The PDK used here is IHP SG13G2 with a modified .lib file: the timing, capacitance and power values were changed, while the .lef, .gds and wire RC files are unchanged. All results below are for the modified .lib, and differ from what the original PDK gives.

File: src/rtl/bfp_scale_ctrl_if.sv
// Clock and reset bundle shared by the FFT datapath blocks.
interface bfp_scale_ctrl_if;
   logic clock;
   logic reset;

   modport master (output clock, output reset);
   modport slave  (input clock, input reset);
endinterface

File: src/rtl/bfp_scale_ctrl.sv
// Block-floating-point scaling controller: scans a frame through the shift-amount
// unit, picks one block shift, rewrites the frame in place and tracks the exponent.
module bfp_scale_ctrl #(
   parameter int width     = 8,
   parameter int shamtbits = 4,
   parameter int n_words   = 16,
   parameter int addr_bits = $clog2(n_words),
   parameter int exp_bits  = 6
) (
   bfp_scale_ctrl_if.slave             clk_rstn_i,
   input  logic                        start_i,
   input  logic                        exp_clr_i,
   output logic                        busy_o,
   output logic                        done_o,
   output logic                        mem_re_o,
   output logic [addr_bits-1:0]        mem_raddr_o,
   input  logic [width-1:0]            mem_rdata_i,
   output logic                        mem_we_o,
   output logic [addr_bits-1:0]        mem_waddr_o,
   output logic [width-1:0]            mem_wdata_o,
   output logic                        su_tvalid_o,
   output logic                        su_tlast_o,
   output logic [width-1:0]            su_data_o,
   output logic                        su_tready_o,
   input  logic                        su_tvalid_i,
   input  logic                        su_tlast_i,
   input  logic [width-1:0]            su_data_i,
   input  logic [shamtbits-1:0]        su_shamt_i,
   output logic [shamtbits-1:0]        shift_o,
   output logic signed [exp_bits-1:0]  blk_exp_o
);

   localparam int lbits = shamtbits - 1;
   localparam int cbits = addr_bits + 1;
   localparam int ebits = exp_bits + shamtbits;
   localparam logic [cbits-1:0] last_addr = cbits'(n_words - 1);
   localparam logic [cbits-1:0] full_cnt  = cbits'(n_words);
   localparam logic signed [ebits-1:0] exp_one = ebits'(1);
   localparam logic signed [ebits-1:0] exp_max = ebits'((1 << (exp_bits - 1)) - 1);
   localparam logic signed [ebits-1:0] exp_min = ebits'(-(1 << (exp_bits - 1)));

   generate
      if (!((width == 8 && shamtbits == 4) || (width == 16 && shamtbits == 5))) begin : g_bad_width
         $error("bfp_scale_ctrl: width/shamtbits must be 8/4 or 16/5");
      end
      if (n_words < 4 || (n_words & (n_words - 1)) != 0) begin : g_bad_len
         $error("bfp_scale_ctrl: n_words must be a power of two >= 4");
      end
   endgenerate

   typedef enum logic [2:0] {IDLE, SCAN, COLLECT, SCALE, DONE} state_t;

   logic clock, reset;
   state_t state, state_next;
   logic [cbits-1:0] cnt;
   logic any_r, any_r_n, dec_right, beat, need_right, need_scale;
   logic [lbits-1:0] min_l, min_l_n, beat_l, dec_l;
   logic [width-1:0] shifted;
   logic [shamtbits-1:0] dec_code;
   logic signed [ebits-1:0] exp_wide, exp_sum, exp_sat;

   assign clock = clk_rstn_i.clock;
   assign reset = clk_rstn_i.reset;

   always_ff @(posedge clock or posedge reset) begin
      if (reset) state <= IDLE;
      else       state <= state_next;
   end

   // Collection folds in the beat of the current cycle, so the tlast beat counts toward the decision.
   always_comb begin
      beat       = su_tvalid_i && (state == SCAN || state == COLLECT);
      beat_l     = su_shamt_i[lbits-1:0];
      any_r_n    = any_r | (beat & su_shamt_i[shamtbits-1]);
      min_l_n    = (beat && su_data_i != '0 && beat_l < min_l) ? beat_l : min_l;
      need_right = any_r_n;
      need_scale = any_r_n || (min_l_n != '1 && min_l_n != '0);
   end

   always_comb begin
      state_next  = state;
      busy_o      = 1'b0;
      done_o      = 1'b0;
      mem_re_o    = 1'b0;
      su_tready_o = 1'b0;
      case (state)
         IDLE: if (start_i) state_next = SCAN;
         SCAN: begin
            busy_o      = 1'b1;
            mem_re_o    = 1'b1;
            su_tready_o = 1'b1;
            if (cnt == last_addr) state_next = COLLECT;
         end
         COLLECT: begin
            busy_o      = 1'b1;
            su_tready_o = 1'b1;
            if (beat && su_tlast_i) state_next = need_scale ? SCALE : DONE;
         end
         SCALE: begin
            busy_o   = 1'b1;
            mem_re_o = (cnt < full_cnt);
            if (cnt == full_cnt) state_next = DONE;
         end
         DONE: begin
            busy_o     = 1'b1;
            done_o     = 1'b1;
            state_next = IDLE;
         end
         default: state_next = IDLE;
      endcase
   end

   always_comb begin
      mem_raddr_o = mem_re_o ? cnt[addr_bits-1:0] : '0;
      su_data_o   = su_tvalid_o ? mem_rdata_i : '0;
      if (dec_right) shifted = $signed(mem_rdata_i) >>> 1;
      else           shifted = mem_rdata_i << dec_l;
      mem_wdata_o = mem_we_o ? shifted : '0;
      dec_code    = dec_right ? {1'b1, {lbits{1'b0}}} : {1'b0, dec_l};
   end

   // Exponent arithmetic is done wide so the saturation compare cannot wrap.
   always_comb begin
      exp_wide = {{shamtbits{blk_exp_o[exp_bits-1]}}, blk_exp_o};
      if (dec_right) exp_sum = exp_wide + exp_one;
      else           exp_sum = exp_wide - $signed({{(ebits-lbits){1'b0}}, dec_l});
      if (exp_sum > exp_max)      exp_sat = exp_max;
      else if (exp_sum < exp_min) exp_sat = exp_min;
      else                        exp_sat = exp_sum;
   end

   always_ff @(posedge clock or posedge reset) begin
      if (reset) begin
         cnt         <= '0;
         any_r       <= 1'b0;
         min_l       <= '1;
         dec_right   <= 1'b0;
         dec_l       <= '0;
         su_tvalid_o <= 1'b0;
         su_tlast_o  <= 1'b0;
         mem_we_o    <= 1'b0;
         mem_waddr_o <= '0;
         shift_o     <= '0;
         blk_exp_o   <= '0;
      end else begin
         su_tvalid_o <= (state == SCAN);
         su_tlast_o  <= (state == SCAN) && (cnt == last_addr);
         mem_we_o    <= (state == SCALE) && mem_re_o;
         mem_waddr_o <= mem_raddr_o;
         case (state)
            IDLE: begin
               cnt <= '0;
               if (exp_clr_i) blk_exp_o <= '0;
               if (start_i) begin
                  any_r <= 1'b0;
                  min_l <= '1;
               end
            end
            SCAN: begin
               cnt   <= (cnt == last_addr) ? '0 : cnt + 1'b1;
               any_r <= any_r_n;
               min_l <= min_l_n;
            end
            COLLECT: begin
               any_r <= any_r_n;
               min_l <= min_l_n;
               if (beat && su_tlast_i) begin
                  dec_right <= need_right;
                  dec_l     <= min_l_n;
                  if (!need_scale) shift_o <= '0;
               end
            end
            SCALE: begin
               cnt <= cnt + 1'b1;
               if (cnt == full_cnt) begin
                  shift_o   <= dec_code;
                  blk_exp_o <= exp_sat[exp_bits-1:0];
               end
            end
            default: cnt <= '0;
         endcase
      end
   end

endmodule

File: src/flat_wrapper.sv
// flat-port wrapper written by rule: the top's interface ports become plain ports
module bfp_scale_ctrl_flat 
#(
   parameter int width     = 8,
   parameter int shamtbits = 4,
   parameter int n_words   = 16,
   parameter int addr_bits = $clog2(n_words),
   parameter int exp_bits  = 6
)
  (start_i, exp_clr_i, busy_o, done_o, mem_re_o, mem_raddr_o, mem_rdata_i, mem_we_o, mem_waddr_o, mem_wdata_o, su_tvalid_o, su_tlast_o, su_data_o, su_tready_o, su_tvalid_i, su_tlast_i, su_data_i, su_shamt_i, shift_o, blk_exp_o, clk_rstn_i_clock, clk_rstn_i_reset);
  bfp_scale_ctrl_if clk_rstn_i_i ();
  input  logic start_i;
  input  logic exp_clr_i;
  output logic busy_o;
  output logic done_o;
  output logic mem_re_o;
  output logic [addr_bits-1:0] mem_raddr_o;
  input  logic [width-1:0] mem_rdata_i;
  output logic mem_we_o;
  output logic [addr_bits-1:0] mem_waddr_o;
  output logic [width-1:0] mem_wdata_o;
  output logic su_tvalid_o;
  output logic su_tlast_o;
  output logic [width-1:0] su_data_o;
  output logic su_tready_o;
  input  logic su_tvalid_i;
  input  logic su_tlast_i;
  input  logic [width-1:0] su_data_i;
  input  logic [shamtbits-1:0] su_shamt_i;
  output logic [shamtbits-1:0] shift_o;
  output logic signed [exp_bits-1:0] blk_exp_o;
  input wire logic [$bits(clk_rstn_i_i.clock)-1:0] clk_rstn_i_clock;
  input wire logic [$bits(clk_rstn_i_i.reset)-1:0] clk_rstn_i_reset;
  assign clk_rstn_i_i.clock = clk_rstn_i_clock;
  assign clk_rstn_i_i.reset = clk_rstn_i_reset;
  bfp_scale_ctrl #(.width(width), .shamtbits(shamtbits), .n_words(n_words), .addr_bits(addr_bits), .exp_bits(exp_bits)) u_core (.clk_rstn_i(clk_rstn_i_i), .start_i(start_i), .exp_clr_i(exp_clr_i), .busy_o(busy_o), .done_o(done_o), .mem_re_o(mem_re_o), .mem_raddr_o(mem_raddr_o), .mem_rdata_i(mem_rdata_i), .mem_we_o(mem_we_o), .mem_waddr_o(mem_waddr_o), .mem_wdata_o(mem_wdata_o), .su_tvalid_o(su_tvalid_o), .su_tlast_o(su_tlast_o), .su_data_o(su_data_o), .su_tready_o(su_tready_o), .su_tvalid_i(su_tvalid_i), .su_tlast_i(su_tlast_i), .su_data_i(su_data_i), .su_shamt_i(su_shamt_i), .shift_o(shift_o), .blk_exp_o(blk_exp_o));
endmodule
File: config.mk
export PLATFORM = ihp-sg13g2
export DESIGN_NAME = bfp_scale_ctrl_flat
export DESIGN_NICKNAME = d
export VERILOG_FILES = /design/src/rtl/bfp_scale_ctrl_if.sv /design/src/rtl/bfp_scale_ctrl.sv /design/src/flat_wrapper.sv
export SDC_FILE = /design/constraint.sdc
export NUM_CORES = 1
export LEC_CHECK = 0
export BUFFER_PORTS_ARGS = -buffer_cell sg13g2_buf_2
export CORE_MARGIN = 20
export CORE_UTILIZATION = 60
export DETAILED_ROUTE_END_ITERATION = 7
export GPL_ROUTABILITY_DRIVEN = 0
export GPL_TIMING_DRIVEN = 0
export LIB_FILES = /design/modified/sg13g2_stdcell_typ_1p20V_25C.lib
export PLACE_DENSITY_LB_ADDON = 0.25
export SLEW_MARGIN = 20
export SYNTH_ARGS = -nofsm -noshare
export SYNTH_HDL_FRONTEND = slang
export SYNTH_SLANG_ARGS = --single-unit
File: constraint.sdc
create_clock -name clk_rstn_i_clock -period 3.7 [get_ports clk_rstn_i_clock]
set_input_delay 0.185 -clock clk_rstn_i_clock [delete_from_list [all_inputs] [get_ports clk_rstn_i_clock]]
set_output_delay 0.185 -clock clk_rstn_i_clock [all_outputs]
set_load 0.005 [all_outputs]
File: ihp-sg13g2_excerpts/config.mk
# Excerpt of ihp-sg13g2/config.mk
# A value set with ?= is a default, which the design's own settings replace.
export DONT_USE_CELLS += \
sg13g2_lgcp_1 \
sg13g2_sighold \
sg13g2_slgcp_1 \
sg13g2_dfrbp_2
export IO_PLACER_V ?= Metal2
export IO_PLACER_H ?= Metal3
export CORE_MARGIN ?= 17.5
export PLACE_DENSITY ?= 0.65
export MIN_ROUTING_LAYER    ?= Metal2
export MAX_ROUTING_LAYER    ?= Metal5
File: ihp-sg13g2_excerpts/tech.lef
# Excerpt of ihp-sg13g2/lef/sg13g2_tech.lef
LAYER Metal2
  TYPE ROUTING ;
  DIRECTION VERTICAL ;
  PITCH 0.48 ;
  WIDTH 0.20 ;
END Metal2
LAYER Metal3
  TYPE ROUTING ;
  DIRECTION HORIZONTAL ;
  PITCH 0.42 ;
  WIDTH 0.20 ;
END Metal3
LAYER Metal4
  TYPE ROUTING ;
  DIRECTION VERTICAL ;
  PITCH 0.48 ;
  WIDTH 0.20 ;
END Metal4
LAYER Metal5
  TYPE ROUTING ;
  DIRECTION HORIZONTAL ;
  PITCH 0.42 ;
  WIDTH 0.20 ;
END Metal5
# Excerpt of ihp-sg13g2/lef/sg13g2_stdcell.lef
SITE CoreSite
  CLASS CORE ;
  SIZE 0.48 BY 3.78 ;
END CoreSite
File: ihp-sg13g2_excerpts/setRC.tcl
# Excerpt of ihp-sg13g2/setRC.tcl
# kohm/um and pF/um, for estimates until the routed wires are extracted.
set_layer_rc -layer Metal2 -resistance 2.53519E-03 -capacitance 1.69121E-04
set_layer_rc -layer Metal3 -resistance 1.54329E-03 -capacitance 1.82832E-04
set_layer_rc -layer Metal4 -resistance 6.31424E-04 -capacitance 1.66454E-04
set_layer_rc -layer Metal5 -resistance 6.84051E-04 -capacitance 8.57431E-05
set_wire_rc -signal -resistance 2.07259E-03 -capacitance 1.73072E-04
set_wire_rc -clock -resistance 2.48603E-03 -capacitance 1.44812E-04
File: ihp-sg13g2_excerpts/modified/cells.lib
/* modified .lib: these are not the original PDK's values */
/* An excerpt, not the whole library; the values are the modified ones that the flow read. Cells:
   for some kinds of gate, the type with the most total area after synthesis of the first run. It
   also covers part of the worst setup path after layout of the first run. Some of that path's arcs
   have their delay table, with only the index points near the path's slews and loads. Where several
   tables fit an arc's edges, the slowest sets its delay; tables that set no delay on this path are
   left out. The other tables are samples, cut to their first index points. Other cells, attributes
   and tables are omitted. */
/* /design/modified/sg13g2_stdcell_typ_1p20V_25C.lib (modified) */
library (sg13g2_stdcell_typ_1p20V_25C) {
  delay_model : table_lookup;
  capacitive_load_unit (1,pf);
  leakage_power_unit : "1pW";
  time_unit : "1ns";
  voltage_unit : "1V";
  input_threshold_pct_fall : 50;
  input_threshold_pct_rise : 50;
  nom_voltage : 1.2;
  output_threshold_pct_fall : 50;
  output_threshold_pct_rise : 50;
  slew_lower_threshold_pct_fall : 20;
  slew_lower_threshold_pct_rise : 20;
  slew_upper_threshold_pct_fall : 80;
  slew_upper_threshold_pct_rise : 80;
  power_lut_template (POWER_7x7ds1) {
    variable_1 : input_transition_time;
    variable_2 : total_output_net_capacitance;
  }
  lu_table_template (TIMING_DELAY_7x7ds1) {
    variable_1 : input_net_transition;
    variable_2 : total_output_net_capacitance;
  }
  power_lut_template (passive_POWER_7x1ds1) {
    variable_1 : input_transition_time;
  }
  cell (sg13g2_a21oi_1) {
    area : 9.072;
    cell_leakage_power : 82.4234;
    pin (Y) {
      direction : "output";
      function : "!((A1*A2)+B1)";
      timing () {
        related_pin : "A2";
        timing_sense : negative_unate;
        timing_type : combinational;
        cell_fall (TIMING_DELAY_7x7ds1) {
          index_1 ("0.0186, 0.0966, 0.174, 0.3294");
          index_2 ("0.001, 0.0234");
          values ( \
            "0.0437264, 0.138243", \
            "0.0725252, 0.175583", \
            "0.0914559, 0.207923", \
            "0.117786, 0.261257" \
          );
        }
      }
      internal_power () {
        related_pin : "B1";
        rise_power (POWER_7x7ds1) {
          index_1 ("0.0186, 0.0966");
          index_2 ("0.001, 0.0234, 0.039");
          values ( \
            "0.00233707, 0.00280336, 0.00276035", \
            "0.00227512, 0.00254401, 0.00259406" \
          );
        }
      }
    }
    pin (A1) {
      direction : "input";
      capacitance : 0.00328517;
    }
    pin (A2) {
      direction : "input";
      capacitance : 0.00332394;
    }
    pin (B1) {
      direction : "input";
      capacitance : 0.00313734;
    }
  }
  cell (sg13g2_and2_1) {
    area : 9.072;
    cell_leakage_power : 156.875;
    pin (X) {
      direction : "output";
      function : "(A*B)";
      timing () {
        related_pin : "A";
        timing_sense : positive_unate;
        timing_type : combinational;
        cell_rise (TIMING_DELAY_7x7ds1) {
          index_1 ("0.0186, 0.0966");
          index_2 ("0.001, 0.0234, 0.039");
          values ( \
            "0.051712, 0.105364, 0.139452", \
            "0.07682, 0.131231, 0.16526" \
          );
        }
      }
    }
    pin (A) {
      direction : "input";
      capacitance : 0.00244086;
    }
    pin (B) {
      direction : "input";
      capacitance : 0.00243468;
    }
  }
  cell (sg13g2_buf_1) {
    area : 7.2576;
    cell_leakage_power : 83.8409;
    pin (X) {
      direction : "output";
      function : "A";
    }
    pin (A) {
      direction : "input";
      capacitance : 0.00224076;
    }
  }
  cell (sg13g2_buf_2) {
    area : 9.072;
    pin (X) {
      direction : "output";
      function : "A";
      timing () {
        related_pin : "A";
        timing_sense : positive_unate;
        timing_type : combinational;
        cell_fall (TIMING_DELAY_7x7ds1) {
          index_1 ("0.0186, 0.0966");
          index_2 ("0.001, 0.0468");
          values ( \
            "0.0628791, 0.126245", \
            "0.100249, 0.164953" \
          );
        }
      }
    }
    pin (A) {
      direction : "input";
      capacitance : 0.00259307;
    }
  }
  cell (sg13g2_dfrbpq_1) {
    area : 48.9888;
    cell_leakage_power : 781.089;
    pin (Q) {
      direction : "output";
      function : "IQ";
      timing () {
        related_pin : "CLK";
        timing_sense : non_unate;
        timing_type : rising_edge;
        cell_rise (TIMING_DELAY_7x7ds1) {
          index_1 ("0.0186, 0.0966");
          index_2 ("0.001, 0.0234, 0.039");
          values ( \
            "0.121923, 0.172814, 0.2066", \
            "0.151229, 0.202568, 0.236445" \
          );
        }
      }
    }
    pin (CLK) {
      direction : "input";
      capacitance : 0.00282507;
      internal_power () {
        rise_power (passive_POWER_7x1ds1) {
          index_1 ("0.0186, 0.0966");
          values ( \
            "0.0119305, 0.0115133" \
          );
        }
      }
    }
    pin (D) {
      direction : "input";
      capacitance : 0.00144801;
    }
    pin (RESET_B) {
      direction : "input";
      capacitance : 0.00518839;
    }
    ff (IQ,IQN) {
      clear : "RESET_B'";
      clocked_on : "CLK";
      next_state : "D";
    }
  }
  cell (sg13g2_inv_1) {
    area : 5.4432;
    cell_leakage_power : 74.3438;
    pin (Y) {
      direction : "output";
      function : "!(A)";
      timing () {
        related_pin : "A";
        timing_sense : negative_unate;
        timing_type : combinational;
        cell_rise (TIMING_DELAY_7x7ds1) {
          index_1 ("0.0186, 0.0966, 0.174");
          index_2 ("0.001, 0.0234");
          values ( \
            "0.0226212, 0.0933866", \
            "0.0438167, 0.140117", \
            "0.0544052, 0.177133" \
          );
        }
      }
    }
    pin (A) {
      direction : "input";
      capacitance : 0.00312552;
    }
  }
  cell (sg13g2_mux2_1) {
    area : 18.144;
    cell_leakage_power : 280.826;
    pin (X) {
      direction : "output";
      function : "(!S*A0)+(S*A1)";
      timing () {
        related_pin : "S";
        timing_sense : negative_unate;
        timing_type : combinational;
        when : "(A0 * !A1)";
        cell_fall (TIMING_DELAY_7x7ds1) {
          index_1 ("0.0966, 0.174");
          index_2 ("0.001, 0.0234, 0.039");
          values ( \
            "0.192631, 0.266557, 0.307156", \
            "0.216458, 0.290251, 0.331017" \
          );
        }
      }
    }
    pin (A0) {
      direction : "input";
      capacitance : 0.00250249;
    }
    pin (A1) {
      direction : "input";
      capacitance : 0.00259615;
    }
    pin (S) {
      direction : "input";
      capacitance : 0.00454528;
    }
  }
  cell (sg13g2_nand2_1) {
    area : 7.2576;
    cell_leakage_power : 99.9321;
    pin (Y) {
      direction : "output";
      function : "!(A*B)";
      timing () {
        related_pin : "B";
        timing_sense : negative_unate;
        timing_type : combinational;
        cell_fall (TIMING_DELAY_7x7ds1) {
          index_1 ("0.0966, 0.174");
          index_2 ("0.001, 0.0234");
          values ( \
            "0.0704394, 0.194771", \
            "0.087286, 0.231704" \
          );
        }
      }
    }
    pin (A) {
      direction : "input";
      capacitance : 0.00386715;
    }
    pin (B) {
      direction : "input";
      capacitance : 0.00399068;
    }
  }
  cell (sg13g2_nor2_1) {
    area : 7.2576;
    cell_leakage_power : 107.801;
    pin (Y) {
      direction : "output";
      function : "!(A+B)";
      timing () {
        related_pin : "A";
        timing_sense : negative_unate;
        timing_type : combinational;
        cell_rise (TIMING_DELAY_7x7ds1) {
          index_1 ("0.0186, 0.0966");
          index_2 ("0.001, 0.0234, 0.039");
          values ( \
            "0.0511764, 0.210959, 0.320489", \
            "0.0800449, 0.248929, 0.358828" \
          );
        }
      }
    }
    pin (A) {
      direction : "input";
      capacitance : 0.00297987;
    }
    pin (B) {
      direction : "input";
      capacitance : 0.00286068;
    }
  }
  cell (sg13g2_o21ai_1) {
    area : 9.072;
    cell_leakage_power : 164.632;
    pin (Y) {
      direction : "output";
      function : "!((A1+A2)*B1)";
      timing () {
        related_pin : "B1";
        timing_sense : negative_unate;
        timing_type : combinational;
        when : "(!A1 * A2)";
        cell_rise (TIMING_DELAY_7x7ds1) {
          index_1 ("0.0186, 0.0966");
          index_2 ("0.001, 0.0234");
          values ( \
            "0.0304051, 0.120481", \
            "0.0579907, 0.170817" \
          );
        }
      }
      internal_power () {
        related_pin : "B1";
        rise_power (POWER_7x7ds1) {
          index_1 ("0.0186, 0.0966, 0.174");
          index_2 ("0.001, 0.0234");
          values ( \
            "0.00136365, 0.00177718", \
            "0.00124016, 0.00158713", \
            "0.00135955, 0.00147065" \
          );
        }
      }
    }
    pin (A1) {
      direction : "input";
      capacitance : 0.00300068;
    }
    pin (A2) {
      direction : "input";
      capacitance : 0.00297313;
    }
    pin (B1) {
      direction : "input";
      capacitance : 0.00285657;
    }
  }
  cell (sg13g2_or4_1) {
    area : 14.5152;
    cell_leakage_power : 181.199;
    pin (X) {
      direction : "output";
      function : "(A+B+C+D)";
      timing () {
        related_pin : "A";
        timing_sense : positive_unate;
        timing_type : combinational;
        cell_rise (TIMING_DELAY_7x7ds1) {
          index_1 ("0.0186, 0.0966, 0.174");
          index_2 ("0.001, 0.0234");
          values ( \
            "0.0628215, 0.127588", \
            "0.102886, 0.16751", \
            "0.130571, 0.196343" \
          );
        }
      }
    }
    pin (A) {
      direction : "input";
      capacitance : 0.00243258;
    }
    pin (B) {
      direction : "input";
      capacitance : 0.00234732;
    }
    pin (C) {
      direction : "input";
      capacitance : 0.00231653;
    }
    pin (D) {
      direction : "input";
      capacitance : 0.00223935;
    }
  }
  cell (sg13g2_xnor2_1) {
    area : 14.5152;
    cell_leakage_power : 264.883;
    pin (Y) {
      direction : "output";
      function : "!(A^B)";
      timing () {
        related_pin : "A";
        timing_sense : non_unate;
        timing_type : combinational;
        cell_rise (TIMING_DELAY_7x7ds1) {
          index_1 ("0.0186, 0.0966");
          index_2 ("0.001, 0.0234");
          values ( \
            "0.070171, 0.240475", \
            "0.1057, 0.281972" \
          );
        }
      }
    }
    pin (A) {
      direction : "input";
      capacitance : 0.0059591;
    }
    pin (B) {
      direction : "input";
      capacitance : 0.00539361;
    }
  }
}
# results with the modified .lib
# [The excerpt's cells in the synthesized netlist of the first run]
[synth_cell_usage] cell="dfrbpq_1" count=33 total_area_um2=1616.6
[synth_cell_usage] cell="a21oi_1" count=28 total_area_um2=254.0
[synth_cell_usage] cell="o21ai_1" count=27 total_area_um2=244.9
[synth_cell_usage] cell="nor2_1" count=33 total_area_um2=239.5
[synth_cell_usage] cell="mux2_1" count=13 total_area_um2=235.9
[synth_cell_usage] cell="nand2_1" count=31 total_area_um2=225.0
[synth_cell_usage] cell="and2_1" count=22 total_area_um2=199.6
[synth_cell_usage] cell="inv_1" count=16 total_area_um2=87.1
[synth_cell_usage] cell="buf_1" count=11 total_area_um2=79.8
[synth_cell_usage] cell="buf_2" count=7 total_area_um2=63.5
[synth_cell_usage] cell="or4_1" count=4 total_area_um2=58.1
[synth_cell_usage] cell="xnor2_1" count=3 total_area_um2=43.5
[synth_cell_usage] cell="other types (23)" count=102 total_area_um2=1206.2
[synth_cell_usage] cell="total" count=330 total_area_um2=4553.8

# [Slew, load and delay along the final worst setup path of the first run]
# Extracted parasitics: loads include the wires, and delays are computed at the effective capacitance, not at the whole load.
[layout_launch] path_type="register to output" launch_clk_at_ns=0.2215
[layout_path_arcs] cell="dfrbpq_1" arc="CLK -> Q" edge_in_out="rise -> rise" input_wire_delay_ns=0.0000 input_slew_ns=0.0407 fanout=2 output_load_pF=0.0106 cell_delay_ns=0.1521
[layout_path_arcs] cell="buf_2" arc="A -> X" edge_in_out="rise -> rise" input_wire_delay_ns=0.0001 input_slew_ns=0.0409 fanout=3 output_load_pF=0.0115 cell_delay_ns=0.0853
[layout_path_arcs] cell="buf_1" arc="A -> X" edge_in_out="rise -> rise" input_wire_delay_ns=0.0001 input_slew_ns=0.0359 fanout=8 output_load_pF=0.0394 cell_delay_ns=0.1724
[layout_path_arcs] cell="buf_1" arc="A -> X" edge_in_out="rise -> rise" input_wire_delay_ns=0.0004 input_slew_ns=0.1707 fanout=3 output_load_pF=0.0173 cell_delay_ns=0.1560
[layout_path_arcs] cell="buf_1" arc="A -> X" edge_in_out="rise -> rise" input_wire_delay_ns=0.0001 input_slew_ns=0.0828 fanout=8 output_load_pF=0.0394 cell_delay_ns=0.1932
[layout_path_arcs] cell="mux2_1" arc="S -> X" edge_in_out="rise -> fall" input_wire_delay_ns=0.0006 input_slew_ns=0.1705 fanout=2 output_load_pF=0.0090 cell_delay_ns=0.2417
[layout_path_arcs] cell="o21ai_1" arc="A2 -> Y" edge_in_out="fall -> rise" input_wire_delay_ns=0.0000 input_slew_ns=0.0569 fanout=2 output_load_pF=0.0106 cell_delay_ns=0.1644
[layout_path_arcs] cell="nand2_1" arc="B -> Y" edge_in_out="rise -> fall" input_wire_delay_ns=0.0001 input_slew_ns=0.1595 fanout=1 output_load_pF=0.0033 cell_delay_ns=0.0983
[layout_path_arcs] cell="o21ai_1" arc="B1 -> Y" edge_in_out="fall -> rise" input_wire_delay_ns=0.0000 input_slew_ns=0.0672 fanout=1 output_load_pF=0.0064 cell_delay_ns=0.0725
[layout_path_arcs] cell="a21oi_1" arc="A2 -> Y" edge_in_out="rise -> fall" input_wire_delay_ns=0.0000 input_slew_ns=0.1204 fanout=1 output_load_pF=0.0033 cell_delay_ns=0.0893
[layout_path_arcs] cell="buf_2" arc="A -> X" edge_in_out="fall -> fall" input_wire_delay_ns=0.0000 input_slew_ns=0.0669 fanout=1 output_load_pF=0.0090 cell_delay_ns=0.0973
[layout_path_end] arrival_time_ns=1.7455 t_required_ns=3.5150 setup_slack_ns=1.7695

# results with the modified .lib
==> results of run 1 <==
[per-layer routing]
metal   routed length, um  global-route usage  vias to the layer above
Metal2               5410               0.246                     1226
Metal5                  0                   0                        -
Metal4                511                   0                        0
Metal1                  -                   -                     1394
Metal3               4430               0.130                      101
[power by group through the flow]
stage	clock network (mW)	registers [mW]	logic, mW
global placement	0	0.833	0.896
finish	0.162	0.827	0.965
floorplan	0	0.819	0.653
CTS	0.167	0.827	0.961
global route	0.182	0.839	1.07
detailed placement	0	0.833	0.957
[path summary, 6_finish.rpt]
kind / endpoint / startpoint
min in group asynchronous: u_core.su_tvalid_o / clk_rstn_i_reset
max in group asynchronous: u_core.state[1] / clk_rstn_i_reset
max: mem_wdata_o[6] / u_core.dec_l[0]
max reg2reg: u_core.blk_exp_o[1] / u_core.dec_l[1]
min: u_core.min_l[1] / su_shamt_i[1]
min reg2reg: u_core.mem_waddr_o[3] / u_core.cnt[3]
[worst max-delay path, stage by stage (launching register included)]
cell and delay (ns):
sg13g2_dfrbpq_1 0.15, sg13g2_buf_2 0.09, sg13g2_buf_1 0.17, sg13g2_buf_1 0.16, sg13g2_buf_1 0.19, sg13g2_mux2_1 0.24, sg13g2_o21ai_1 0.16, sg13g2_nand2_1 0.10
sg13g2_o21ai_1 0.07, sg13g2_a21oi_1 0.09, sg13g2_buf_2 0.10
[final cells by class]
class,instances,area (um2),share of cell area
clock buffers,9,131,0.0238
plain buffers,23,265,0.0482
multi-input cells,258,2590,0.470
clock inverters,7,38.1,0.00693
inverters,16,87.1,0.0158
flip-flops and latches,33,1620,0.294
repair buffers,90,773,0.141
[synthesized netlist by cell type]
library cell,number
sg13g2_nand2b_1,6
sg13g2_buf_8,2
sg13g2_and3_1,1
sg13g2_buf_1,11
sg13g2_inv_1,16
sg13g2_a21o_1,7
sg13g2_nand3_1,14
sg13g2_nor4_2,1
sg13g2_a221oi_1,6
sg13g2_xnor2_1,3
sg13g2_nor2_1,33
sg13g2_buf_4,2
sg13g2_and3_2,1
sg13g2_or4_1,4
sg13g2_nor2b_1,4
sg13g2_nand4_1,6
sg13g2_nor4_1,9
sg13g2_dfrbpq_1,33
sg13g2_nand3b_1,3
sg13g2_or3_1,2
sg13g2_mux2_1,13
sg13g2_mux2_2,1
sg13g2_mux4_1,1
sg13g2_or2_1,6
sg13g2_a21oi_1,28
sg13g2_nor3_1,14
sg13g2_nor2_2,1
sg13g2_nand2_1,31
sg13g2_o21ai_1,27
sg13g2_a22oi_1,10
sg13g2_xor2_1,2
sg13g2_buf_16,1
sg13g2_nand2b_2,2
sg13g2_buf_2,7
sg13g2_and2_1,22
[flip-flops by register name, summed over array words and instances, names as in the netlist]
register and cells:
u_core.blk_exp_o 6, u_core.cnt 5, u_core.mem_waddr_o 4, u_core.shift_o 4
u_core.dec_l 3, u_core.min_l 3, u_core.state 3, u_core.any_r 1
u_core.dec_right 1, u_core.mem_we_o 1, u_core.su_tlast_o 1, u_core.su_tvalid_o 1
[per-stage QoR]
stage	hold slack, ns	utilization	cell area, um2
final	0.142	0.761	5500
after CTS	0.128	0.761	5500
after global routing	0.118	0.761	5500
after global placement	0.245	0.713	5150
after detailed placement	0.251	0.737	5330
after floorplan	0.236	-	4550
[cells by family after synthesis]
kind of cell | synth area share
and+or+nand+nor | 0.315
buffers and inverters | 0.0773
AOI/OAI and AO/OA | 0.172
muxes | 0.0645
DFF | 0.355
xor gates and xnor gates | 0.0159
==> results.txt, run 1 <==
The slew at the pin closest to its max-slew limit was 0.521 ns; the wire length of the first global-routing pass was 16500 um. The worst-path maximum fanout is 8, and the initial standard-cell utilization of the core is 0.630. The number of flip-flops and latches in the synthesized netlist came out at 33. Port buffering added 66 buffers. Power comes to 1.95 mW. The total of cells resized after clock tree synthesis was 0; the overall die height was 127 um. For the number of global-route vias before repair, the log shows 2592.

The remaining antenna violation count was 0; the post-route DRC violation count was 0. The share of the synthesized area in the top cell type works out to 0.355. The tools report the largest net degree at the start of global routing as 9. The tools report the max-fanout violation count as 0. The run gives 2 as the number of buffers on the longest clock path. The final non-filler cell total was 436; the area growth from synthesis to layout was 20.7%.

The commonest non-fill, non-tap cell in the layout is sg13g2_buf_2. Setup violations remaining at the end of the flow were counted as 0. The tools report the proportion of power drawn by flip-flops and latches as 0.423.

The setup slack on the worst flop-to-flop path was 1.81 ns; the sequential fraction of the synthesis area was 0.355. The logs give 1.77 ns for the final setup slack of the worst path and 4 for the iteration count of the initial detailed-routing pass. Row generation in the floorplan step produced 22 rows. The layout has 348 filler cells. The HPWL after detailed placement is 8460 um. Power spread over the standard cell area amounts to 356 mW/mm2. The run gives 0.00455 mm2 as the synthesized area. The worst setup path is captured at an output pin. The path class of the tightest hold or removal check is in -> reg. From left edge to right edge, the die measures 127 um. Buffers inserted to repair hold after CTS numbered 0. The tools report the placeable core area as 0.00722 mm2. Setup repair after global routing left no endpoint under its margin.

The tools report the number of antenna violations at the first check in global routing as 0. In this run, distinct cell masters in the synthesized netlist total 35. During I/O placement, the number of pins put on the boundary was 67.

In this run the mean area of a mapped cell was 13.8 um2. The routed layout has 2721 vias. The design received a total of 0 well taps at floorplan. TritonCTS built the clock tree. The count of antenna diodes in the layout is 0. Yosys attributes the largest share of cell area to sg13g2_dfrbpq_1, sg13g2_a21oi_1, sg13g2_o21ai_1. The vias per cell was 6.24; the final layout net count was 457.

The worst ir drop on vdd was 2.12 mV; the depth of the worst register-to-register path was 8. For the total die area, the log shows 0.0162 mm2. The proportion of total power due to net switching works out to 0.368. The clock drives 33 sinks. At the placement stage, the worst setup path has a slack of 1.85 ns. The run gives 0.23 ns as the clock latency reported for the late side of the worst-skew pair.

The library cells used most frequently in the layout, excluding fill and tap cells, are sg13g2_buf_2, sg13g2_buf_1, sg13g2_nor2_1, sg13g2_dfrbpq_1, sg13g2_nand2_1. Yosys synthesis warning count: 1. The tools report the switching power as 0.720 mW.

The worst hold path cell count was 2; the summed negative setup slack over all endpoints was 0 ns. Buffers added to address setup during post-CTS repair amount to 0. The tools report the routed wire length as 10400 um. The share of layout cells above drive strength 1 was 0.213; the ratio of final minimum period to clock period was 0.522. The critical path in this run is classified as reg -> out. In this run, placement finished with an instance count of 420. The required time of the critical path is 3.51 ns, and the highest achievable clock rate is 0.518 GHz. Dividing the detail-routed wire length by the instance count gives 23.7 um. The remaining global-route overflow was 0; the H-tree level count was 3. After clock tree synthesis, the clock-pin slew on the worst setup and hold paths is 0.04 ns.

The max-cap check violation count came out at 0. The post-synthesis cell type with the largest combined area was sg13g2_dfrbpq_1. STA puts the critical path data arrival time at 1.75 ns.

Aggregate global-route resource usage: 0.0903. Summed over all cells, the static leakage comes to 144 nW. The logs give 0.083 for the power share of the clock group and 0.494 for the combinational group share of total power. CTS root buffer: sg13g2_buf_4. The final-report hold violation count is 0, and the number of buffers inserted during clock tree synthesis is 9. The smallest clock period supported by the final layout is computed as 1.93 ns. The logs give 330 for the synthesized netlist cell count and 0 for the count of pins over their slew limit.

The number of DRC markers in iteration 0 came out at 190. The kind of start point of the critical path was a flop. The relative slew slack came out at 0.792. Synthesis produced a netlist with a net count of 356. The flow ran to the end, and the final reports show no timing, DRC or antenna violations. The design internal power was 1.23 mW. Clock skew on the completed layout was measured at 0.00850 ns.
Note: power is estimated with default switching activity, not from simulation.
==> run 2, diff against run 1 <==
--- a/config.mk
+++ b/config.mk
@@ -5,9 +5,10 @@
 export SDC_FILE = /design/constraint.sdc
 export NUM_CORES = 1
 export LEC_CHECK = 0
+export ABC_AREA = 1
 export BUFFER_PORTS_ARGS = -buffer_cell sg13g2_buf_2
 export CORE_MARGIN = 20
-export CORE_UTILIZATION = 60
+export CORE_UTILIZATION = 49
 export DETAILED_ROUTE_END_ITERATION = 7
 export GPL_ROUTABILITY_DRIVEN = 0
 export GPL_TIMING_DRIVEN = 0
==> constraint.sdc (replaced) <==
create_clock -name clk_rstn_i_clock -period 1.6 [get_ports clk_rstn_i_clock]
set_input_delay 0.08 -clock clk_rstn_i_clock [delete_from_list [all_inputs] [get_ports clk_rstn_i_clock]]
set_output_delay 0.08 -clock clk_rstn_i_clock [all_outputs]
set_load 0.005 [all_outputs]
# results with the modified .lib
==> run 2 against run 1 <==
Against the previous run: die area increased by 4.5%; highest routed layer unchanged; combinational power increased by 77%; routed wire length decreased by 10%; sequential share of layout area increased by 1.7 points; synthesized area decreased by 13%; clock skew decreased by 0.0043 ns; via count decreased by 12%; flip-flop and latch count unchanged; total power increased by 92%.
==> results.txt, run 2 <==
Synthesized netlist cell count: 305 (-7.6%). Number of top-level pins: 67 (unchanged). The type of element capturing the critical path was a flop.

The wire length of the first global-routing pass was 14200 um (-14%). The slowest stage cell on the critical path was sg13g2_dfrbpq_2. The number of stages on the worst setup path is 14 (+4), and the number of antenna violations at the first check in global routing is 0 (unchanged). Number of setup violations in the final report: 0 (unchanged). Placeable core area: 0.00780 mm2 (+8.0%). In this run the worst hold path is classified as in -> reg. The depth of the worst register-to-register path works out to 14 (+6).

By instance count, the leading cell after synthesis is sg13g2_nor2_1. u_core.blk_exp_o holds more flip-flops than any other register. The detailed placer's ending HPWL is 7100 um (-16%). For the number of placed instances, taps included, the log shows 383 (-8.8%).

The logs give 0 (unchanged) for the remaining antenna violation count and 33 (unchanged) for the number of clock sinks. Walking the worst path, the cells encountered are inv_4, nor2_2, nand2_2, a21oi_2, and2_2, a21oi_2, nor2_2, a21oi_2, nor2b_2, a21oi_2, nor2b_2, buf_8, and3_1, nor2_2. The slew at the pin closest to its max-slew limit works out to 0.379 ns (-0.142 ns). The number of flip-flops and latches in the synthesized netlist works out to 33 (unchanged).

The clock period could shrink to 1.57 ns. For the max-fanout violation count, the log shows 0 (unchanged). The aggregate global-route resource usage was 0.0732 (-0.0171). The most used flip-flop cell after synthesis is sg13g2_dfrbpq_1. The synthesized area was 0.00396 mm2 (-13%); the inserted tap cell count was 0 (unchanged). CTS root buffer: sg13g2_buf_4.

Capturing point of the worst reg2reg path: u_core.shift_o[3]. The vias per cell is 5.51 (-12%). Start-to-end type of the worst setup path: reg -> reg. The max-cap check violation count is 0 (unchanged). The clock skew after layout was 0.00422 ns (-0.00428 ns); the floorplan die width was 130 um (+2.2%).

The area share of xor/xnor cells in the synthesized design came out at 0.0220 (+0.00604). The sequential fraction of the synthesis area is 0.408 (+0.0530). The post-synthesis cell type with the largest combined area is sg13g2_dfrbpq_1. The mean area per synthesized cell was 13.0 um2 (-5.9%); the number of buffers added on ports was 66 (unchanged).

The count of pins over their slew limit came out at 0 (unchanged). The worst-path maximum fanout was 8 (unchanged); the area growth from synthesis to layout was 31.5%. The total via count after detailed routing was 2395 (-12%); the worst ir drop on vdd was 8.75 mV (+310%).

In the layout the commonest cells are sg13g2_buf_2, sg13g2_nor2_1, sg13g2_inv_1, sg13g2_buf_1, sg13g2_dfrbpq_1. The sum of Metal3 wire segment lengths after detailed routing was 4070 um (-8.3%). The run gives 27 (-23%) as the unique cell type count in the Yosys netlist.

The run finished with clean final reports. The endpoint arrival time on the critical path was 1.71 ns (-0.04 ns); the relative slew slack was 0.849 (+0.0565). For the routed wire length, the log shows 9300 um (-10%). The iteration count of the initial detailed-routing pass is 4 (unchanged), and the area fraction in compound gates after synthesis is 0.190 (+0.0184). The summed negative setup slack over all endpoints came out at 0 ns (unchanged). The number of DRC markers in iteration 0 was 139 (-27%); the multiplexer share of the synthesized area was 0 (-0.0645).

The tools report the Metal2 routed wirelength after detailed routing as 5060 um (-6.5%). The number of buffers and inverters on the critical path was 2 (-3); the H-tree level count was 3 (unchanged). The tools report the final non-filler cell total as 435 (-0.23%). The library cell used most frequently in the layout, excluding fill and tap cells, is sg13g2_buf_2. The worst flop-to-flop path startpoint is u_core.state[0].

The run gives 331 (-7.0%) as the total nets after synthesis. The total of fill cells in the finished design is 419 (+20%), and the row count is 23 (+4.5%). In the post-synthesis netlist, the biggest area contributors are sg13g2_dfrbpq_1, sg13g2_nor2_1, sg13g2_a21oi_1.

The power density relative to cell area was 720 mW/mm2 (+100%); the yosys synthesis warning count was 1 (unchanged). The tools report the endpoint of the most critical setup path as u_core.shift_o[3]. Setup repair after global routing could not meet its margin everywhere. The tools report the Metal4 wire length as 182 um (-64%).

The run gives 0.03 ns (-1.78 ns) as the setup slack on the worst flop-to-flop path. Grouping stages by cell kind, the critical path spends the most delay in simple AND/OR/NAND/NOR gates. The share of the synthesized area in the top cell type was 0.408 (+0.0530); the total die area was 0.0169 mm2 (+4.5%). The initial standard-cell utilization of the core is 0.508 (-0.123).

The tools report the remaining global-route overflow as 0 (unchanged). The final layout net count is 456 (-0.22%). The post-route DRC violation count came out at 0 (unchanged). The clock latency reported for the late side of the worst-skew pair was 0.23 ns (about the same). The most critical setup path has its startpoint at u_core.state[0].

The ratio of final minimum period to clock period is 0.982, and the leakage power of the design is 188 nW (+31%). Number of buffers inserted during clock tree synthesis: 9 (unchanged). By area, the combinational part of the netlist is dominated by simple AND/OR/NAND/NOR gates. The largest net degree at the start of global routing was 9 (unchanged). The overall die height came out at 130 um (+2.2%).

The quantity of hold-fixing buffers added after cts was 0 (unchanged). The tools report the required time of the critical path as 1.74 ns (-1.77 ns). The worst hold slack is 0.127 ns (-0.0157 ns), and the post-layout total power is 3.75 mW (+92%). The share of layout cells above drive strength 1 is 0.283 (+0.0695).

The most numerous cell type found on the critical path is sg13g2_a21oi_2. Launch instance of the worst min-delay path: su_shamt_i[3]. The delay of the slowest critical-path stage was 0.17 ns (-0.07 ns); the clock-pin slew on the worst setup and hold paths was 0.04 ns (about the same). The flip-flop count of the largest register after layout works out to 6 (unchanged). The tools report the kind of start point of the critical path as a flop. The commonest cells after synthesis are sg13g2_nor2_1, sg13g2_inv_1, sg13g2_a21oi_1. Post-detailed-route wirelength per cell: 21.4 um (-9.9%). The largest registers in the layout are u_core.blk_exp_o x6, u_core.cnt x5. The run gives 0 (unchanged) as the final-report hold violation count. The highest achievable clock rate is 0.636 GHz.

Number of buffers on the longest clock path: 2 (unchanged). The number of global-route vias before repair is 2325 (-10%), and the area fraction in and, or, nand and nor cells after synthesis is 0.293 (-0.0221). TritonCTS built the clock tree. For the count of antenna diodes in the layout, the log shows 0 (unchanged).
[run 2: cell count changes in the layout (fill, tap and decap cells not counted), sizes merged, moves of 5 or more]
| cell | change |
|---|---|
| nor2 | +36 |
| inv | +30 |
| a21oi | +14 |
| mux2 | -14 |
| and2 | -10 |
| nor4 | -10 |
| nand2b | -8 |
| nor3 | -8 |
| o21ai | -7 |
| buf | +6 |
| nand4 | -6 |
| or2 | -6 |
| nand3 | -5 |
[run 2: through the flow]
| stage | cell area, um2 | utilization | setup slack (ns) |
|---|---|---|---|
| after floorplan | 3960 | - | 0.199 |
| after global placement | 4560 | 0.585 | -0.0273 |
| after detailed placement | 4650 | 0.596 | -0.213 |
| after CTS | 4960 | 0.636 | -0.00678 |
| after global routing | 5210 | 0.668 | -0.0676 |
| final | 5210 | 0.668 | 0.0280 |
[run 2: layout make-up]
cell class / instances / area, um2 / share of cell area
clock inverter: 7 / 38.1 / 0.00731
sequential: 33 / 1620 / 0.311
inverter: 46 / 261 / 0.0501
buffer: 3 / 21.8 / 0.00418
clock buffer: 9 / 131 / 0.0251
multi-input combinational: 221 / 2070 / 0.398
timing repair buffer: 116 / 1070 / 0.204
[run 2: worst reg2reg max path, delay by kind of cell, from the launching register on]
family,cells,stage delay [ns]
AO/OA/AOI/OAI,4,0.36
flip-flops,1,0.17
buffers and inverters,2,0.15
AND/OR/NAND/NOR,8,0.81
[run 2: repair_timing]
action / CTS / global route
setup buffers: 17 / 21
pin swaps: 9 / 18
setup endpoints to repair: 13 / 16
gates resized for setup: 7 / 30
[run 2: kinds of logic (layout without fill, tap and decap cells)]
kind of cell              count (synthesis)  in the layout
and+or+nand+nor                         139            139
AOI/OAI and AO/OA                        76             76
xor gates and xnor gates                  6              6
buffers and inverters                    51            181
DFF                                      33             33
[run 2: how the worst min path moves through the flow]
stage                              to  slack [ns]  cells past startpoint
floorplan              mem_waddr_o[0]        0.20                      0
global placement    u_core.shift_o[1]        0.23                      2
detailed placement  u_core.shift_o[1]        0.24                      2
CTS                  u_core.dec_right        0.12                      3
global route         u_core.dec_right        0.13                      3
finish               u_core.dec_right        0.13                      3
[run 2: per-layer routing]
| metal | GRT usage | part of all wire | up-vias |
|---|---|---|---|
| Metal1 | - | - | 1272 |
| Metal2 | 0.197 | 0.54 | 1081 |
| Metal3 | 0.108 | 0.44 | 42 |
| Metal4 | 0 | 0.020 | 0 |
| Metal5 | 0 | 0 | - |
[run 2: where the power goes]
part | internal [mW] | switching [mW]
combinational | 0.697 | 1.01
clock | 0.163 | 0.204
sequential | 1.56 | 0.122
total | 2.42 | 1.34
==> run 3, diff against run 2 <==
--- a/config.mk
+++ b/config.mk
@@ -11,7 +11,6 @@
 export CORE_UTILIZATION = 49
 export DETAILED_ROUTE_END_ITERATION = 7
 export GPL_ROUTABILITY_DRIVEN = 0
-export GPL_TIMING_DRIVEN = 0
 export LIB_FILES = /design/modified/sg13g2_stdcell_typ_1p20V_25C.lib
 export PLACE_DENSITY_LB_ADDON = 0.25
 export SLEW_MARGIN = 20
# results with the modified .lib
==> run 3 against run 2 <==
Against the previous run: core utilization decreased by 3.7 points; critical path depth unchanged; final area decreased by 5.6%; via count decreased by 4.4%; largest cell class unchanged; largest power group is now registers; highest routed layer unchanged.
==> results.txt, run 3 (synthesis gave the netlist of run 2 again) <==
The flow ran to the end, and the final reports show no timing, DRC or antenna violations. TritonCTS built the clock tree. The summed negative setup slack over all endpoints is 0 ns (unchanged). The slew at the pin closest to its max-slew limit was 0.384 ns (+0.00474 ns); the minimum period implied by the final worst setup slack was 1.52 ns (-0.0536 ns). The logs give 0.24 ns (about the same) for the clock latency reported for the late side of the worst-skew pair and 0.00780 mm2 (unchanged) for the placeable core area. The total die area is 0.0169 mm2 (unchanged). The start-to-end type of the worst setup path is reg -> reg. The worst hold path cell count was 3 (unchanged).

The combinational group share of total power was 0.426 (-0.029). For the max-cap check violation count, the log shows 0 (unchanged). The ratio of final minimum period to clock period works out to 0.949 (-0.0335).

Type of element capturing the critical path: a flop. The clock skew after layout was 0.00961 ns (+0.00539 ns). The worst ir drop on vdd was 6.10 mV (-30%). Kind of start point of the critical path: a flop. The number of antenna violations at the first check in global routing was 0 (unchanged); the relative slew slack was 0.847 (-0.00189). The largest registers in the layout are u_core.blk_exp_o x6, u_core.cnt x5. The tools report the post-place instance area as 0.00462 mm2 (-0.51%). The overall die height works out to 130 um (unchanged).

The logs give 13400 um (-5.9%) for the wire length of the first global-routing pass and 125 (-10%) for the number of DRC markers in iteration 0. The signal on the critical path passes through inv_2, nor2_2, nand2_2, a21oi_2, and2_2, a21oi_1, nor2_2, buf_1, o21ai_1, a21oi_2, nor2b_2, buf_8, and3_1, nor2_1. The run gives 2289 (-4.4%) as the total via count after detailed routing. The quantity of hold-fixing buffers added after cts was 0 (unchanged); the area growth from synthesis to layout was 24.2%. The number of buffers added on ports is 66 (unchanged), and the row count is 23 (unchanged).

The required time of the critical path is 1.73 ns (about the same). The number of buffers and inverters on the critical path came out at 3 (+1). Final setup slack of the worst path: 0.0816 ns (+0.0536 ns). Setup repair after global routing could not meet its margin everywhere.

Endpoint arrival time on the critical path: 1.65 ns (-0.06 ns). The cell area after layout was 0.00492 mm2 (-5.6%); the leakage power of the design was 200 nW (+6.4%). The register with the most flip-flops in the final layout is u_core.blk_exp_o. In this run the critical register-to-register path is launched from u_core.state[0]. Number of setup violations in the final report: 0 (unchanged). The worst hold-check path type is in -> reg.

For the pre-CTS setup slack, the log shows -0.0391 ns (+0.174 ns). The logs give 3 (unchanged) for the H-tree level count and 67 (unchanged) for the number of top-level pins. Proportion of total power due to net switching: 0.353 (-0.00363). The largest net degree at the start of global routing is 9 (unchanged), and the floorplan die width is 130 um (unchanged).

The tools report the design internal power as 2.30 mW (-4.8%). The final cell utilization of the core came out at 0.631 (-0.0372). The max-fanout violation count is 0 (unchanged), and the power share of the clock group is 0.106 (+0.008). The remaining global-route overflow was 0 (unchanged); the detailed placer's ending HPWL was 6850 um (-3.6%). The number of buffers inserted during clock tree synthesis was 9 (unchanged); the clock-pin slew on the worst setup and hold paths was 0.04 ns (about the same). For the count of antenna diodes in the layout, the log shows 0 (unchanged).

The aggregate global-route resource usage is 0.0696 (-0.00361). Slowest stage cell on the critical path: sg13g2_dfrbpq_1. The power density relative to cell area is 722 mW/mm2 (+0.28%), and the worst-path maximum fanout is 8 (unchanged). The run gives 432 (-5.3%) as the final layout net count. The post-detailed-route wirelength per cell was 20.7 um (-3.2%). The run gives 0 (unchanged) as the count of pins over their slew limit. The logs give 2215 (-4.7%) for the number of global-route vias before repair and 1.25 mW (-6.3%) for the switching power. The total of fill cells in the finished design was 446 (+6.4%). The share of layout cells above drive strength 1 was 0.268 (-0.0151); the initial standard-cell utilization of the core was 0.508 (unchanged). The flip-flop count of the largest register after layout was 6 (unchanged).

The vias per cell is 5.57 (+1.2%). The cell family contributing the most delay on the critical path is simple AND/OR/NAND/NOR gates. The tools report the number of clock sinks as 33 (unchanged). The logs give 8510 um (-8.6%) for the routed wire length and 0.468 (+0.021) for the proportion of power drawn by flip-flops and latches.

The highest achievable clock rate is 0.659 GHz (+3.5%), and the post-route DRC violation count is 0 (unchanged). The path with the worst hold slack has its endpoint at u_core.dec_right. The setup slack on the worst flop-to-flop path came out at 0.08 ns (+0.05 ns).

The remaining antenna violation count is 0 (unchanged). The delay of the slowest critical-path stage was 0.17 ns (about the same); the final-report hold violation count was 0 (unchanged). In the layout the commonest cells are sg13g2_buf_2, sg13g2_nor2_1, sg13g2_inv_1, sg13g2_a21oi_1, sg13g2_dfrbpq_1. The worst hold path begins at su_shamt_i[3]. Commonest non-fill, non-tap cell in the layout: sg13g2_buf_2.

The run gives 2 (unchanged) as the number of buffers on the longest clock path. The root buffer cell chosen for the clock tree is sg13g2_buf_4. For the inserted tap cell count, the log shows 0 (unchanged).

The worst register-to-register path ends at u_core.shift_o[0]. The tools report the iteration count of the initial detailed-routing pass as 4 (unchanged). The depth of the worst register-to-register path was 14 (unchanged).
run 3: cell types whose count changed in the layout (fill, tap and decap cells not counted), moves of 2 or more:
cell | previous run | this run
sg13g2_a21oi_2 | 13 | 7
sg13g2_inv_1 | 49 | 51
sg13g2_dfrbpq_1 | 30 | 33
sg13g2_nand2_2 | 5 | 3
sg13g2_dfrbpq_2 | 3 | 0
sg13g2_a21oi_1 | 29 | 35
sg13g2_buf_1 | 47 | 24
sg13g2_nand2_1 | 24 | 26
sg13g2_buf_16 | 2 | 0
run 3: worst max-delay path by stage:
| stage | slack, ns | start | to | depth (start not counted) |
|---|---|---|---|---|
| after CTS | 0.03 | u_core.state[0] | u_core.shift_o[0] | 14 |
| after floorplan | 0.20 | u_core.dec_l[1] | u_core.blk_exp_o[2] | 11 |
| final | 0.08 | u_core.state[0] | u_core.shift_o[0] | 14 |
| after global placement | 0.09 | u_core.state[0] | u_core.shift_o[3] | 14 |
| after global routing | -0.01 | u_core.dec_l[1] | u_core.blk_exp_o[4] | 10 |
| after detailed placement | -0.04 | u_core.state[0] | u_core.shift_o[0] | 14 |
run 3: final cells by class:
| class | count | area [um2] | area share |
|---|---|---|---|
| clock buffer | 9 | 131 | 0.0265 |
| clock inverter | 7 | 38.1 | 0.00774 |
| inverter | 46 | 254 | 0.0516 |
| multi-input combinational | 221 | 2030 | 0.413 |
| sequential | 33 | 1620 | 0.329 |
| timing repair buffer | 95 | 847 | 0.172 |
run 3: stage by stage:
| stage | cells | hold WS, ns | power (mW) |
|---|---|---|---|
| after floorplan | 305 | 0.201 | 2.66 |
| after global placement | 385 | 0.237 | 3.06 |
| after detailed placement | 385 | 0.245 | 3.09 |
| after CTS | 402 | 0.113 | 3.48 |
| after global routing | 411 | 0.136 | 3.80 |
| final | 411 | 0.116 | 3.55 |
run 3: metal layers:
layer,vias up,global-route usage,routed length [um]
Metal2,1020,0.182,4630
Metal5,-,0,0
Metal4,0,0,182
Metal1,1226,-,-
Metal3,43,0.106,3690
run 3: timing repair:
action,in CTS,in global routing
pin swaps,1,8
gates resized for setup,1,14
setup buffers,1,9
setup endpoints to repair,4,20
cloned,0,0
hold endpoints to repair,0,0
run 3: worst reg2reg max path, delay by kind of cell (launching register included):
family / cells / stage delay, ns
and+or+nand+nor: 7 / 0.63
buffers and inverters: 3 / 0.24
AOI/OAI and AO/OA: 4 / 0.37
DFF: 1 / 0.17
run 3: power groups by stage:
stage	logic, mW	clock network, mW	registers (mW)
2_1_floorplan	1.02	0	1.64
3_3_place_gp	1.39	0	1.67
3_5_place_dp	1.42	0	1.68
4_1_cts	1.44	0.384	1.66
5_1_grt	1.69	0.425	1.68
6_report	1.52	0.377	1.66
